### src/rtl/game_sequencer_if.sv
// Player-input / scoreboard bundle between the game logic and the sequencer.
// The sequencer is the slave: it consumes the event pulses and drives the status outputs.
interface game_sequencer_if;
  logic       frame_tick;
  logic       start;
  logic       brick_hit;
  logic       ball_lost;
  logic [3:0] score0;
  logic [3:0] score1;
  logic [3:0] lives;
  logic       serve;
  logic       play;
  logic       game_over;
  logic       board_show;

  modport master (
    output frame_tick, start, brick_hit, ball_lost,
    input  score0, score1, lives, serve, play, game_over, board_show
  );

  modport slave (
    input  frame_tick, start, brick_hit, ball_lost,
    output score0, score1, lives, serve, play, game_over, board_show
  );
endinterface

### src/rtl/game_sequencer.sv
// Breakout-style game flow controller: serve/play/lost/over sequencing,
// BCD score with saturation at 99, lives count and game-over scoreboard blink.
module game_sequencer #(
  parameter int START_LIVES  = 3,
  parameter int SERVE_FRAMES = 60,
  parameter int LOST_FRAMES  = 30,
  parameter int FLASH_FRAMES = 16
) (
  input  logic             clk,
  input  logic             reset,
  game_sequencer_if.slave  bus
);

  typedef enum logic [2:0] {
    S_IDLE,
    S_SERVE,
    S_PLAY,
    S_LOST,
    S_OVER
  } state_t;

  localparam int MAX_FRAMES =
    (SERVE_FRAMES > LOST_FRAMES)
      ? ((SERVE_FRAMES > FLASH_FRAMES) ? SERVE_FRAMES : FLASH_FRAMES)
      : ((LOST_FRAMES  > FLASH_FRAMES) ? LOST_FRAMES  : FLASH_FRAMES);
  localparam int TW = $clog2(MAX_FRAMES + 1);

  state_t        r_state;
  logic [TW-1:0] r_timer;
  logic          r_start_d;
  logic          r_armed;
  logic [3:0]    r_score0;
  logic [3:0]    r_score1;
  logic [3:0]    r_lives;
  logic          r_serve;
  logic          r_play;
  logic          r_over;
  logic          r_show;

  logic          w_start_edge;
  logic [TW-1:0] w_timer_next;
  logic [3:0]    w_score0_inc;
  logic [3:0]    w_score1_inc;

  // r_armed stays low after reset until start is seen low, so a button held
  // through reset release is not mistaken for a fresh press.
  assign w_start_edge = bus.start & ~r_start_d & r_armed;
  assign w_timer_next = r_timer + TW'(1);

  // NOTE: every combinational output gets a default first so no path leaves it unassigned (no latch).
  always_comb begin
    w_score0_inc = r_score0;
    w_score1_inc = r_score1;
    if (!(r_score1 == 4'd9 && r_score0 == 4'd9)) begin
      if (r_score0 == 4'd9) begin
        w_score0_inc = 4'd0;
        w_score1_inc = r_score1 + 4'd1;
      end else begin
        w_score0_inc = r_score0 + 4'd1;
      end
    end
  end

  // NOTE: state registers use non-blocking assignments so all updates see pre-edge values.
  always_ff @(posedge clk or posedge reset) begin
    if (reset) begin
      r_state   <= S_IDLE;
      r_timer   <= '0;
      r_start_d <= 1'b0;
      r_armed   <= 1'b0;
      r_score0  <= 4'd0;
      r_score1  <= 4'd0;
      r_lives   <= 4'(START_LIVES);
      r_serve   <= 1'b0;
      r_play    <= 1'b0;
      r_over    <= 1'b0;
      r_show    <= 1'b1;
    end else begin
      r_start_d <= bus.start;
      if (!bus.start) r_armed <= 1'b1;
      r_serve <= 1'b0;

      case (r_state)
        S_IDLE, S_OVER: begin
          if (w_start_edge) begin
            r_state  <= S_SERVE;
            r_score0 <= 4'd0;
            r_score1 <= 4'd0;
            r_lives  <= 4'(START_LIVES);
            r_timer  <= '0;
            r_show   <= 1'b1;
            r_over   <= 1'b0;
          end else if (r_state == S_OVER && bus.frame_tick) begin
            if (w_timer_next == TW'(FLASH_FRAMES)) begin
              r_timer <= '0;
              r_show  <= ~r_show;
            end else begin
              r_timer <= w_timer_next;
            end
          end
        end

        S_SERVE: begin
          if (bus.frame_tick) begin
            if (w_timer_next == TW'(SERVE_FRAMES)) begin
              r_state <= S_PLAY;
              r_serve <= 1'b1;
              r_play  <= 1'b1;
              r_timer <= '0;
            end else begin
              r_timer <= w_timer_next;
            end
          end
        end

        S_PLAY: begin
          if (bus.brick_hit) begin
            r_score0 <= w_score0_inc;
            r_score1 <= w_score1_inc;
          end
          if (bus.ball_lost) begin
            r_lives <= r_lives - 4'd1;
            r_play  <= 1'b0;
            r_timer <= '0;
            if (r_lives == 4'd1) begin
              r_state <= S_OVER;
              r_over  <= 1'b1;
            end else begin
              r_state <= S_LOST;
            end
          end
        end

        S_LOST: begin
          if (bus.frame_tick) begin
            if (w_timer_next == TW'(LOST_FRAMES)) begin
              r_state <= S_SERVE;
              r_timer <= '0;
            end else begin
              r_timer <= w_timer_next;
            end
          end
        end

        default: r_state <= S_IDLE;
      endcase
    end
  end

  assign bus.score0     = r_score0;
  assign bus.score1     = r_score1;
  assign bus.lives      = r_lives;
  assign bus.serve      = r_serve;
  assign bus.play       = r_play;
  assign bus.game_over  = r_over;
  assign bus.board_show = r_show;

endmodule

### src/flat_wrapper.sv
// flat-port wrapper written by rule: the top's interface ports become plain ports
module game_sequencer_flat 
#(
  parameter int START_LIVES  = 3,
  parameter int SERVE_FRAMES = 60,
  parameter int LOST_FRAMES  = 30,
  parameter int FLASH_FRAMES = 16
)
  (clk, reset, bus_frame_tick, bus_start, bus_brick_hit, bus_ball_lost, bus_score0, bus_score1, bus_lives, bus_serve, bus_play, bus_game_over, bus_board_show);
  game_sequencer_if bus_i ();
  input  logic clk;
  input  logic reset;
  input wire logic [$bits(bus_i.frame_tick)-1:0] bus_frame_tick;
  input wire logic [$bits(bus_i.start)-1:0] bus_start;
  input wire logic [$bits(bus_i.brick_hit)-1:0] bus_brick_hit;
  input wire logic [$bits(bus_i.ball_lost)-1:0] bus_ball_lost;
  output wire logic [$bits(bus_i.score0)-1:0] bus_score0;
  output wire logic [$bits(bus_i.score1)-1:0] bus_score1;
  output wire logic [$bits(bus_i.lives)-1:0] bus_lives;
  output wire logic [$bits(bus_i.serve)-1:0] bus_serve;
  output wire logic [$bits(bus_i.play)-1:0] bus_play;
  output wire logic [$bits(bus_i.game_over)-1:0] bus_game_over;
  output wire logic [$bits(bus_i.board_show)-1:0] bus_board_show;
  assign bus_i.frame_tick = bus_frame_tick;
  assign bus_i.start = bus_start;
  assign bus_i.brick_hit = bus_brick_hit;
  assign bus_i.ball_lost = bus_ball_lost;
  assign bus_score0 = bus_i.score0;
  assign bus_score1 = bus_i.score1;
  assign bus_lives = bus_i.lives;
  assign bus_serve = bus_i.serve;
  assign bus_play = bus_i.play;
  assign bus_game_over = bus_i.game_over;
  assign bus_board_show = bus_i.board_show;
  game_sequencer #(.START_LIVES(START_LIVES), .SERVE_FRAMES(SERVE_FRAMES), .LOST_FRAMES(LOST_FRAMES), .FLASH_FRAMES(FLASH_FRAMES)) u_core (.clk(clk), .reset(reset), .bus(bus_i));
endmodule
### config.mk
export PLATFORM = asap7
export DESIGN_NAME = game_sequencer_flat
export DESIGN_NICKNAME = d
export VERILOG_FILES = /design/src/rtl/game_sequencer_if.sv /design/src/rtl/game_sequencer.sv /design/src/flat_wrapper.sv
export SDC_FILE = /design/constraint.sdc
export NUM_CORES = 1
export LEC_CHECK = 0
export BUFFER_PORTS_ARGS = -buffer_cell BUFx2_ASAP7_75t_R
export CELL_PAD_IN_SITES_DETAIL_PLACEMENT = 1
export CELL_PAD_IN_SITES_GLOBAL_PLACEMENT = 2
export CORE_ASPECT_RATIO = 0.8
export CORE_MARGIN = 3
export CORE_UTILIZATION = 38
export CORNER = BC
export CTS_CLUSTER_SIZE = 16
export DETAILED_ROUTE_END_ITERATION = 6
export PLACE_DENSITY_LB_ADDON = 0.1
export SLEW_MARGIN = 25
export SYNTH_ARGS = -nofsm -noshare
export SYNTH_HDL_FRONTEND = slang
export SYNTH_SLANG_ARGS = --single-unit
### constraint.sdc
# times in ps, capacitances in fF
create_clock -name clk -period 270 [get_ports clk]
set_clock_uncertainty 10 [all_clocks]
set_input_delay 40.5 -clock clk [delete_from_list [all_inputs] [get_ports clk]]
set_output_delay 40.5 -clock clk [all_outputs]
set_load 1 [all_outputs]
# == Yosys cells after proc, flatten, opt, wreduce, memory -nomap -nowiden ==
# Index checks and enable logic that the tools add are counted.
# word_totals
regBits,27
output_inout_bits,16
input_bits,6
word_cells,100
# classes
addsub,4
muxes,43
reduce_logical,17
n_eq_ne,21
bitwise,4
# op_table
operator,n
$mux W6,8
$mux W4,9
$pmux W4 S2,3
$pmux W6 S4,1
$mux W3,7
$eq A6 B5 Y1 const B,2
$mux W1,12
$pmux W3 S4,1
$reduce_and A4 Y1,3
$ne A2 B1 Y1 const B,5
$ne A2 B2 Y1 const B,5
$reduce_and A5 Y1,2
$add A4 B1 Y4 const B,2
$eq A4 B4 Y1 const B,2
$reduce_bool A2 Y1,4
$add A6 B1 Y6 const B,1
$eq A3 B2 Y1 const B,2
$eq A6 B6 Y1 const B,1
$reduce_and A3 Y1,2
$reduce_and A6 Y1,1
$eq A4 B1 Y1 const B,1
$pmux W1 S2,2
$reduce_bool A4 Y1,1
$sub A4 B1 Y4 const B,1
other kinds (8),11

# == Depth between registers and ports, before layout ==
# Gate-level depths: netlist of the first run.
# depth
ltp_word,6
mapped_depth,8
depth_no_buf,6

# == Least setup slack after synthesis of the first run ==
# No wires, ideal clock.
# synth_timing
kind,register to register
from,register u_core.r_state[0]
to,register u_core.r_timer[2]
period_less_slack_ps,224.2
setup_time_ps,15.4
setup_slack_ps,45.8
stages_incl_launch_ff,8
n_path_buf,1
arrival_time_ps,198.9
required_ps,244.6
cell_sequence,DFFASRHQNx1 NAND2x2 OR3x1 BUFx6f OA211x2 OR3x1 OR4x1 OAI21x1
# synth_between
elab_chain_cells,4
word_cells_on_any_way,14
cone_classes,8 x eq/ne; 1 x mux; 5 x reduce/logical
# synth_rtl
item,line_no,text
start: declaration,game_sequencer.sv:28,state_t r_state;
start signal: assignment,game_sequencer.sv:67,r_state <= S_IDLE;
start signal: assignment,game_sequencer.sv:86,r_state <= S_SERVE;
start signal: assignment,game_sequencer.sv:106,r_state <= S_PLAY;
$eq A3 B3 Y1 / $logic_not A3 Y1 (equally long branches),"game_sequencer.sv:83, game_sequencer.sv:93",
$reduce_or A2 Y1 / $logic_and A1 B1 Y1 (equally long branches),"game_sequencer.sv:83, game_sequencer.sv:93",
$ne A3 B1 Y1 (no line) / $reduce_bool A4 Y1 (equally long branches),--,
$reduce_and A5 Y1 (no line),--,
end signal: assignment,game_sequencer.sv:98,r_timer <= w_timer_next;
end signal: assignment,game_sequencer.sv:111,r_timer <= w_timer_next;
end signal: assignment,game_sequencer.sv:140,r_timer <= w_timer_next;
end: declaration,game_sequencer.sv:29,logic [TW-1:0] r_timer;
# Parallel ways exist; a longest one is shown, timed or not.
# A chain may end at the register's enable or synchronous reset.

# == Final worst setup path of the first run ==
# layout_timing
from,register u_core.r_state[2]
to,register u_core.r_timer[4]
# The elaborated chain is that of the path after synthesis.

==> results.json, run 1 <==
{
  "drt_iter0_markers": 40,
  "fill_cells": 422,
  "port_buffers": 21,
  "final_common_cell": "INVx1",
  "synth_seq_cells": 27,
  "path_max_fanout": 7,
  "power_density_mw_per_mm2": 13900,
  "relSlewSlack_pct": 59.1,
  "fp.dieW_um": 14.9,
  "worst_slew_pin_slew_ps": 131,
  "die-height_um": 13.1,
  "yosys_warnings": 1,
  "drive_above_1_share_pct": 28.3,
  "critPathCaptureType": "flip-flop",
  "power.total_uw": 397,
  "antennaDiodeCount": 0,
  "hp-start": "bus_start",
  "syn_area_um2": 23.9,
  "p_seq_share_pct": 47.7,
  "postRouteAntennaNets": 0,
  "fin_crit_sh_pct": 85.4,
  "status": "complete, no violations",
  "root_buffer": "BUFx2",
  "design.core.area_um2": 59.4,
  "layout.nets": 240,
  "cp.arrival_ps": 246,
  "critPathLaunchType": "flip-flop",
  "min_period_ps": 231,
  "die_area_um2": 195,
  "synth_cells": 179,
  "grt_start_max_net_pins": 21,
  "ctsResizeCount": 0,
  "vias_per_cell": 6.22,
  "initial_core_util_pct": 40.2,
  "ys_types": 28,
  "rsz0062_at_grt": "false",
  "avgSynthCellArea_um2": 0.134,
  "hold_depth": 3,
  "cts.sinks": 27,
  "grt_pass1_wl_um": 846,
  "grt_pass1_vias": 1671,
  "p_switching_uw": 145,
  "p_leak_nw": 15.2,
  "rows": 25,
  "max-cap-violations": 0,
  "swShare_pct": 36.6,
  "ios": 22,
  "clock_latency_ps": 38,
  "worstReg2RegEnd": "u_core.r_timer[4]",
  "yosysSeqAreaShare_pct": 42.8,
  "layout_common_cells": "30 x INVx1, 27 x BUFx2, 27 x DFFASRHQNx1, 27 x TIEHIx1, 12 x AO21x1",
  "post-place-ws_ps": 43.6,
  "r2r_cells": 6,
  "wire_per_inst_um": 1.89,
  "criticalPathCategory": "flip-flop to flip-flop",
  "cts_made_buffers": 3,
  "wirelength_um": 534,
  "max_freq_ghz": 4.34,
  "vias": 1760,
  "worstReg2RegStart": "u_core.r_state[2]",
  "cts_max_level": 1,
  "postCtsSetupBuffers": 0,
  "pwr-share-comb_pct": 30.5,
  "clockBufferDepth": 2,
  "gp_congestion": 0.564,
  "internal_power_uw": 251,
  "syn2layout_area_growth_pct": 19.7,
  "setup_ws_ps": 39.4,
  "hold_viol": 0,
  "drv_slew": 0,
  "dp_hpwl_um": 442,
  "multi_input_area_um2": 11.9,
  "grt.total_usage_pct": 3.33,
  "rrSetupSlack_ps": 39,
  "worstPathRequired_ps": 285,
  "ir_drop_v": 0.00328,
  "tns_ps": 0,
  "gr-total-overflow": 0,
  "path_clk_slew_ps": 34,
  "drt_first_pass_iters": 3,
  "p_clk_share_pct": 21.8,
  "regArea_um2": 10.2,
  "drc": 0,
  "setup_violations": 0,
  "worstSetupStartpoint": "u_core.r_state[2]",
  "hold_path_class": "input pin to flip-flop",
  "cts_tree": "built",
  "hold_end": "u_core.r_armed"
}
==> how the worst max path moves through the flow <==
stage,depth (start not counted),slack [ps],to
global placement,7,45,u_core.r_timer[5]
global route,6,35,u_core.r_timer[4]
detailed placement,7,44,u_core.r_timer[5]
floorplan,7,46,u_core.r_timer[2]
CTS,6,40,u_core.r_timer[4]
finish,6,39,u_core.r_timer[4]
==> synth_stat cells <==
cell type	instances	area, um2
INVx1	30	1.31
TIEHIx1	1	0.0437
OA21x2	8	0.816
OR2x2	2	0.175
AND3x1	10	0.875
NAND2x1	10	0.875
DFFASRHQNx1	27	10.2
AND5x1	2	0.233
AND4x1	7	0.714
AND2x2	11	0.962
AOI211x1	1	0.175
AOI221x1	1	0.204
AOI21x1	7	0.816
OR2x4	2	0.233
BUFx2	2	0.146
AO21x1	12	1.05
OR3x2	1	0.102
OA211x2	5	0.583
OR3x1	11	0.962
XNOR2x2	4	0.642
BUFx6f	2	0.292
OAI21x1	6	0.700
NOR2x1	8	0.700
OR4x1	5	0.510
AO32x1	1	0.117
AO221x1	1	0.146
NAND2x2	1	0.146
OAI22x1	1	0.146
==> power by group through the flow <==
stage                     sequential [mW]  combinational (mW)  clock, mW
final                               0.189               0.121     0.0865
after global routing                0.192               0.128     0.0941
after CTS                           0.189               0.122     0.0895
after detailed placement            0.193               0.121          0
after global placement              0.192               0.119          0
after floorplan                     0.181               0.109          0
==> what timing repair did <==
action	4_1_cts	5_1_grt
hold endpoints to repair	2	1
hold buffers	2	1
setup endpoints to repair	0	0
==> through the flow <==
| stage | instances | area, um2 | util (%) | hold WS, ps |
|---|---|---|---|---|
| 6_report | 283 | 28.6 | 48.2 | 6.87 |
| 2_1_floorplan | 205 | 25.0 | - | 20.5 |
| 3_5_place_dp | 276 | 27.9 | 47.0 | 33.2 |
| 5_1_grt | 283 | 28.6 | 48.2 | 2.94 |
| 3_3_place_gp | 276 | 27.9 | 47.0 | 33.4 |
| 4_1_cts | 282 | 28.5 | 48.0 | 0.336 |
==> logic make-up (layout without fill, tap and decap cells) <==
| group | count (synthesis) | in the layout | synth area share, % |
|---|---|---|---|
| compound gates | 43 | 43 | 19.9 |
| other cells | 1 | 27 | 0.183 |
| flops | 27 | 27 | 42.8 |
| simple gates | 70 | 70 | 27.1 |
| xor+xnor | 4 | 4 | 2.68 |
| buf+inv | 34 | 62 | 7.32 |
==> area by class of cell <==
cell class | count | share of cell area (%)
Multi-Input combinational cell | 117 | 41.5
Sequential cell | 27 | 35.8
Timing Repair Buffer | 28 | 7.34
Tap cell | 50 | 5.09
Inverter | 30 | 4.58
Tie cell | 27 | 4.13
Clock buffer | 4 | 1.58
==> layer usage <==
metal	wire length, um	track usage (%)	up-vias
M2	237	7.65	1002
M3	241	6.15	53
M6	0	0	0
M5	14	0.570	0
M7	0	0	-
M4	41	1.74	15
M1	-	-	690
==> sequential cells by signal (all words and copies together) (netlist names) <==
register and cells:
u_core.r_timer 6, u_core.bus.lives 4, u_core.bus.score0 4, u_core.bus.score1 4
u_core.r_state 3, u_core.bus.board_show 1, u_core.bus.game_over 1, u_core.bus.play 1
u_core.bus.serve 1, u_core.r_armed 1, u_core.r_start_d 1
==> critical path, stage by stage, from the launching register on <==
cell,delay (ps)
DFFASRHQNx1,64
NAND2x1,26
NOR2x1,15
AO32x1,34
OR3x1,30
OR4x1,30
OAI21x1,7
Note: power is estimated with default switching activity, not from simulation.
==> inputs of run 2 (changes only) <==
--- a/config.mk
+++ b/config.mk
@@ -5,11 +5,10 @@
 export SDC_FILE = /design/constraint.sdc
 export NUM_CORES = 1
 export LEC_CHECK = 0
-export BUFFER_PORTS_ARGS = -buffer_cell BUFx2_ASAP7_75t_R
+export BUFFER_PORTS_ARGS = -buffer_cell BUFx3_ASAP7_75t_R
 export CELL_PAD_IN_SITES_DETAIL_PLACEMENT = 1
 export CELL_PAD_IN_SITES_GLOBAL_PLACEMENT = 2
 export CORE_ASPECT_RATIO = 0.8
-export CORE_MARGIN = 3
 export CORE_UTILIZATION = 38
 export CORNER = BC
 export CTS_CLUSTER_SIZE = 16
==> results.json, run 2 (same netlist as run 1, synthesis figures left out) <==
{
  "layout_common_cells": "30 x INVx1, 27 x DFFASRHQNx1, 27 x TIEHIx1",
  "final_common_cell": "INVx1",
  "vias_per_cell": 6.29,
  "multi_input_area_um2": 11.9,
  "grt_start_max_net_pins": 16,
  "clockBufferDepth": 2,
  "cts_made_buffers": 3,
  "dr_wl_m3_um": 222,
  "p_clk_share_pct": 21.5,
  "hold_viol": 0,
  "gr-total-overflow": 0,
  "wl_m4_um": 37,
  "rows": 25,
  "largest_register": "u_core.r_timer",
  "status": "complete, no violations",
  "placed_area_um2": 28.3,
  "setup_violations": 0,
  "fin_crit_sh_pct": 85.1,
  "die_area_um2": 98.8,
  "port_buffers": 21,
  "ios": 22,
  "cts_max_level": 1,
  "cp.arrival_ps": 245,
  "cpMostUsedCell": "OR3x1",
  "cp_top_family": "simple AND/OR/NAND/NOR gates",
  "internal_power_uw": 256,
  "cts_tree": "built",
  "p_seq_share_pct": 47.2,
  "hold_slack_ps": 5.33,
  "fill_cells": 436,
  "drt_iter0_markers": 32,
  "path_clk_slew_ps": 34,
  "p_switching_uw": 147,
  "rsz0062_at_grt": "false",
  "hold_path_class": "input pin to flip-flop",
  "critPathLaunchType": "flip-flop",
  "design.core.area_um2": 59.4,
  "wire_per_inst_um": 1.73,
  "final_area_um2": 29.1,
  "largest_register_ffs": 6,
  "p_leak_nw": 16.0,
  "root_buffer": "BUFx2",
  "worst_slew_pin_slew_ps": 71.1,
  "tns_ps": 0,
  "min_period_ps": 230,
  "criticalPathCategory": "flip-flop to flip-flop",
  "path_max_fanout": 9,
  "drv_slew": 0,
  "critPathCaptureType": "flip-flop",
  "syn2layout_area_growth_pct": 21.6,
  "antennaDiodeCount": 0,
  "gp_congestion": 0.558,
  "layout.nets": 242,
  "path_cells": "NAND2x2 -> OR3x1 -> BUFx3 -> OA21x2 -> AOI21x1 -> AND5x1 -> OR3x1",
  "worstPathRequired_ps": 286,
  "regArea_um2": 10.2,
  "drt_first_pass_iters": 2,
  "clock_latency_ps": 39,
  "wl_m2_um": 221,
  "dp_hpwl_um": 399,
  "slowest_stage": "DFFASRHQNx1",
  "drive_above_1_share_pct": 28.9,
  "power_density_mw_per_mm2": 13900,
  "fp.dieW_um": 10.9,
  "relSlewSlack_pct": 77.8,
  "ir_drop_v": 0.00331,
  "max-cap-violations": 0,
  "crit_buf_inv": 1,
  "die-height_um": 9.09,
  "vias": 1794,
  "initial_core_util_pct": 40.2,
  "grt_pass1_wl_um": 811,
  "postRouteAntennaNets": 0,
  "grt.total_usage_pct": 6.48,
  "cts.sinks": 27,
  "pwr-share-comb_pct": 31.4,
  "wirelength_um": 492,
  "grt_pass1_vias": 1710,
  "slowest_delay_ps": 64,
  "drc": 0,
  "swShare_pct": 36.4,
  "max_freq_ghz": 4.35
}
run 2: power by group through the flow:
| stage | clock network [mW] | logic, mW | registers, mW |
|---|---|---|---|
| 3_5_place_dp | 0 | 0.125 | 0.193 |
| 6_report | 0.0865 | 0.126 | 0.190 |
| 3_3_place_gp | 0 | 0.123 | 0.192 |
| 4_1_cts | 0.0883 | 0.127 | 0.189 |
| 5_1_grt | 0.0916 | 0.133 | 0.192 |
| 2_1_floorplan | 0 | 0.109 | 0.181 |
run 2: path summary, 6_finish.rpt:
| kind | cells after the start | slack, ps | end | from |
|---|---|---|---|---|
| hold / removal | 3 | 5 | u_core.r_armed | bus_start |
| setup reg to reg | 7 | 40 | u_core.bus.score1[3] | u_core.r_state[0] |
| setup / recovery | 7 | 40 | u_core.bus.score1[3] | u_core.r_state[0] |
| max in group asynchronous | 4 | 178 | u_core.bus.board_show | reset |
| hold reg to reg | 1 | 35 | u_core.r_armed | u_core.r_armed |
| min in group asynchronous | 3 | 12 | u_core.bus.lives[2] | reset |
run 2: metal layers:
metal | track usage (%) | share of wire, % | vias to the layer above
M3 | 12.2 | 45 | 75
M1 | - | - | 694
M7 | 0 | 0 | -
M2 | 15.8 | 45 | 1012
M6 | 0 | 0 | 0
M5 | 1.29 | 2.2 | 0
M4 | 2.16 | 7.5 | 13
run 2: layout make-up:
cell class	instances	share of cell area (%)
multi-input cells	117	40.9
clock buffers	4	1.55
flip-flops and latches	27	35.2
well taps	50	5.01
repair buffers	30	8.82
tie cells	27	4.06
inverters	30	4.51
run 2: metrics by stage:
stage / instances / power [mW] / utilization (%) / setup WS (ps)
finish: 285 / 0.403 / 49.0 / 40.3
global route: 285 / 0.417 / 49.0 / 31.7
CTS: 284 / 0.405 / 48.8 / 40.2
floorplan: 205 / 0.290 / - / 45.8
detailed placement: 277 / 0.319 / 47.7 / 42.8
global placement: 277 / 0.315 / 47.7 / 43.3
run 2: worst min-delay path, delay by kind of cell:
family / cells / cell delay, ps
buffers and inverters: 2 / 23
and+or+nand+nor: 1 / 6
run 2: timing repair:
| action | in CTS | in global routing |
|---|---|---|
| gates resized for setup | 0 | 0 |
| hold buffers | 3 | 1 |
| hold endpoints to repair | 8 | 1 |
| setup buffers | 0 | 0 |
==> inputs of run 3 (changes only) <==
--- a/config.mk
+++ b/config.mk
@@ -14,6 +14,7 @@
 export CTS_CLUSTER_SIZE = 16
 export DETAILED_ROUTE_END_ITERATION = 6
 export PLACE_DENSITY_LB_ADDON = 0.1
+export REMOVE_ABC_BUFFERS = 1
 export SLEW_MARGIN = 25
 export SYNTH_ARGS = -nofsm -noshare
 export SYNTH_HDL_FRONTEND = slang
==> results.json, run 3 (same netlist as run 1, synthesis figures left out) <==
{
  "hold_path_class": "input pin to flip-flop",
  "layout_common_cells": "30 x INVx1, 27 x DFFASRHQNx1, 27 x TIEHIx1",
  "hold_viol": 0,
  "grt_pass1_vias": 1698,
  "cts_made_buffers": 3,
  "rsz0062_at_grt": "false",
  "max_freq_ghz": 4.14,
  "wirelength_um": 487,
  "dp_hpwl_um": 400,
  "syn2layout_area_growth_pct": 20.4,
  "min_period_ps": 241,
  "grt_start_max_net_pins": 17,
  "worstReg2RegEnd": "u_core.bus.score1[3]",
  "rrSetupSlack_ps": 29,
  "fill_cells": 434,
  "gr-total-overflow": 0,
  "grt_pass1_wl_um": 809,
  "drv_slew": 0,
  "drt_iter0_markers": 26,
  "vias_per_cell": 6.33,
  "utilization_pct": 48.4,
  "worstReg2RegStart": "u_core.r_state[1]",
  "grt.total_usage_pct": 6.35,
  "wl_m2_um": 210,
  "relSlewSlack_pct": 70.8,
  "ir_drop_v": 0.00290,
  "initial_core_util_pct": 40.2,
  "criticalPathCategory": "flip-flop to flip-flop",
  "max-cap-violations": 0,
  "p_clk_share_pct": 17.6,
  "fp.dieW_um": 10.9,
  "antennaDiodeCount": 0,
  "design.core.area_um2": 59.4,
  "tns_ps": 0,
  "p_switching_uw": 148,
  "dp.cells": 276,
  "worstPathRequired_ps": 287,
  "top_layer": "M5",
  "cp.arrival_ps": 258,
  "worst_slew_pin_slew_ps": 93.5,
  "root_buffer": "BUFx2",
  "final_cells": 283,
  "port_buffers": 21,
  "r2r_cells": 7,
  "drt_first_pass_iters": 3,
  "drc": 0,
  "setup_violations": 0,
  "postCtsSetupBuffers": 0,
  "status": "complete, no violations",
  "drive_above_1_share_pct": 28.3,
  "hold_slack_ps": 4.33,
  "vias": 1792,
  "clock_latency_ps": 39,
  "dr_wl_m3_um": 227,
  "worstSetupEndpoint": "u_core.bus.score1[3]",
  "ios": 22,
  "die_area_um2": 98.8,
  "die-height_um": 9.09,
  "path_clk_slew_ps": 36,
  "power_density_mw_per_mm2": 13200,
  "final_common_cell": "INVx1",
  "wire_per_inst_um": 1.72,
  "p_leak_nw": 15.7,
  "cts.sinks": 27,
  "gp_congestion": 0.558,
  "postRouteAntennaNets": 0,
  "critPathCaptureType": "flip-flop",
  "largest_register_ffs": 6,
  "layout.nets": 240,
  "fin_crit_sh_pct": 89.4,
  "swShare_pct": 39.0,
  "wl_m4_um": 42,
  "pwr-share-comb_pct": 31.1,
  "p_seq_share_pct": 51.3,
  "cts_tree": "built",
  "path_max_fanout": 9,
  "clockBufferDepth": 2,
  "internal_power_uw": 231,
  "critPathLaunchType": "flip-flop",
  "largest_register": "u_core.r_timer",
  "worstSetupStartpoint": "u_core.r_state[1]",
  "rows": 25,
  "cts_max_level": 1
}
-- run 3: worst max-delay path: stages (launching register included) --
cell,delay [ps]
DFFASRHQNx1,72
NAND2x2,19
OR3x1,26
BUFx3,20
OA21x2,17
AOI21x1,18
AND5x1,32
OR3x1,13
-- run 3: layer usage --
metal  global-route usage, %  vias up
M1                         -      690
M2                      15.3     1006
M3                      12.4       83
M4                      2.08       13
M5                     0.893        0
M6                         0        0
M7                         0        -
-- run 3: per-stage QoR --
step           cell area (um2)  power, mW  setup slack [ps]
2_1_floorplan             24.6      0.281              26.6
3_3_place_gp              28.3      0.312              37.0
3_5_place_dp              28.3      0.316              33.8
4_1_cts                   28.8      0.383              28.0
5_1_grt                   28.8      0.395              20.7
6_report                  28.8      0.379              28.5
-- run 3: layout make-up --
class | instances | area (um2) | share of cell area (%)
Tap cell | 50 | 1.46 | 5.07
Sequential cell | 27 | 10.2 | 35.6
Clock inverter | 1 | 0.0875 | 0.304
Inverter | 30 | 1.31 | 4.56
Clock buffer | 3 | 0.219 | 0.760
Multi-Input combinational cell | 117 | 11.9 | 41.3
Tie cell | 27 | 1.18 | 4.10
Timing Repair Buffer | 28 | 2.41 | 8.36
-- run 3: what timing repair did --
item / 4_1_cts / 5_1_grt
gates resized for setup: 0 / 0
hold buffers: 3 / 0
endpoints found under the hold margin: 3 / 0
-- run 3: power groups by stage --
| stage | Sequential, mW | Combinational (mW) | Clock [mW] |
|---|---|---|---|
| floorplan | 0.192 | 0.0892 | 0 |
| global placement | 0.197 | 0.116 | 0 |
| detailed placement | 0.199 | 0.117 | 0 |
| CTS | 0.194 | 0.118 | 0.0698 |
| global route | 0.197 | 0.124 | 0.0736 |
| finish | 0.195 | 0.118 | 0.0668 |
-- run 3: worst min path at each step --
stage               startpoint                to  slack, ps  cells after the start
floorplan            bus_start  u_core.r_start_d         21                      0
global placement     bus_start  u_core.r_start_d         33                      1
detailed placement   bus_start  u_core.r_start_d         33                      1
CTS                  bus_start    u_core.r_armed          3                      3
global route         bus_start    u_core.r_armed          1                      3
finish               bus_start    u_core.r_armed          4                      3
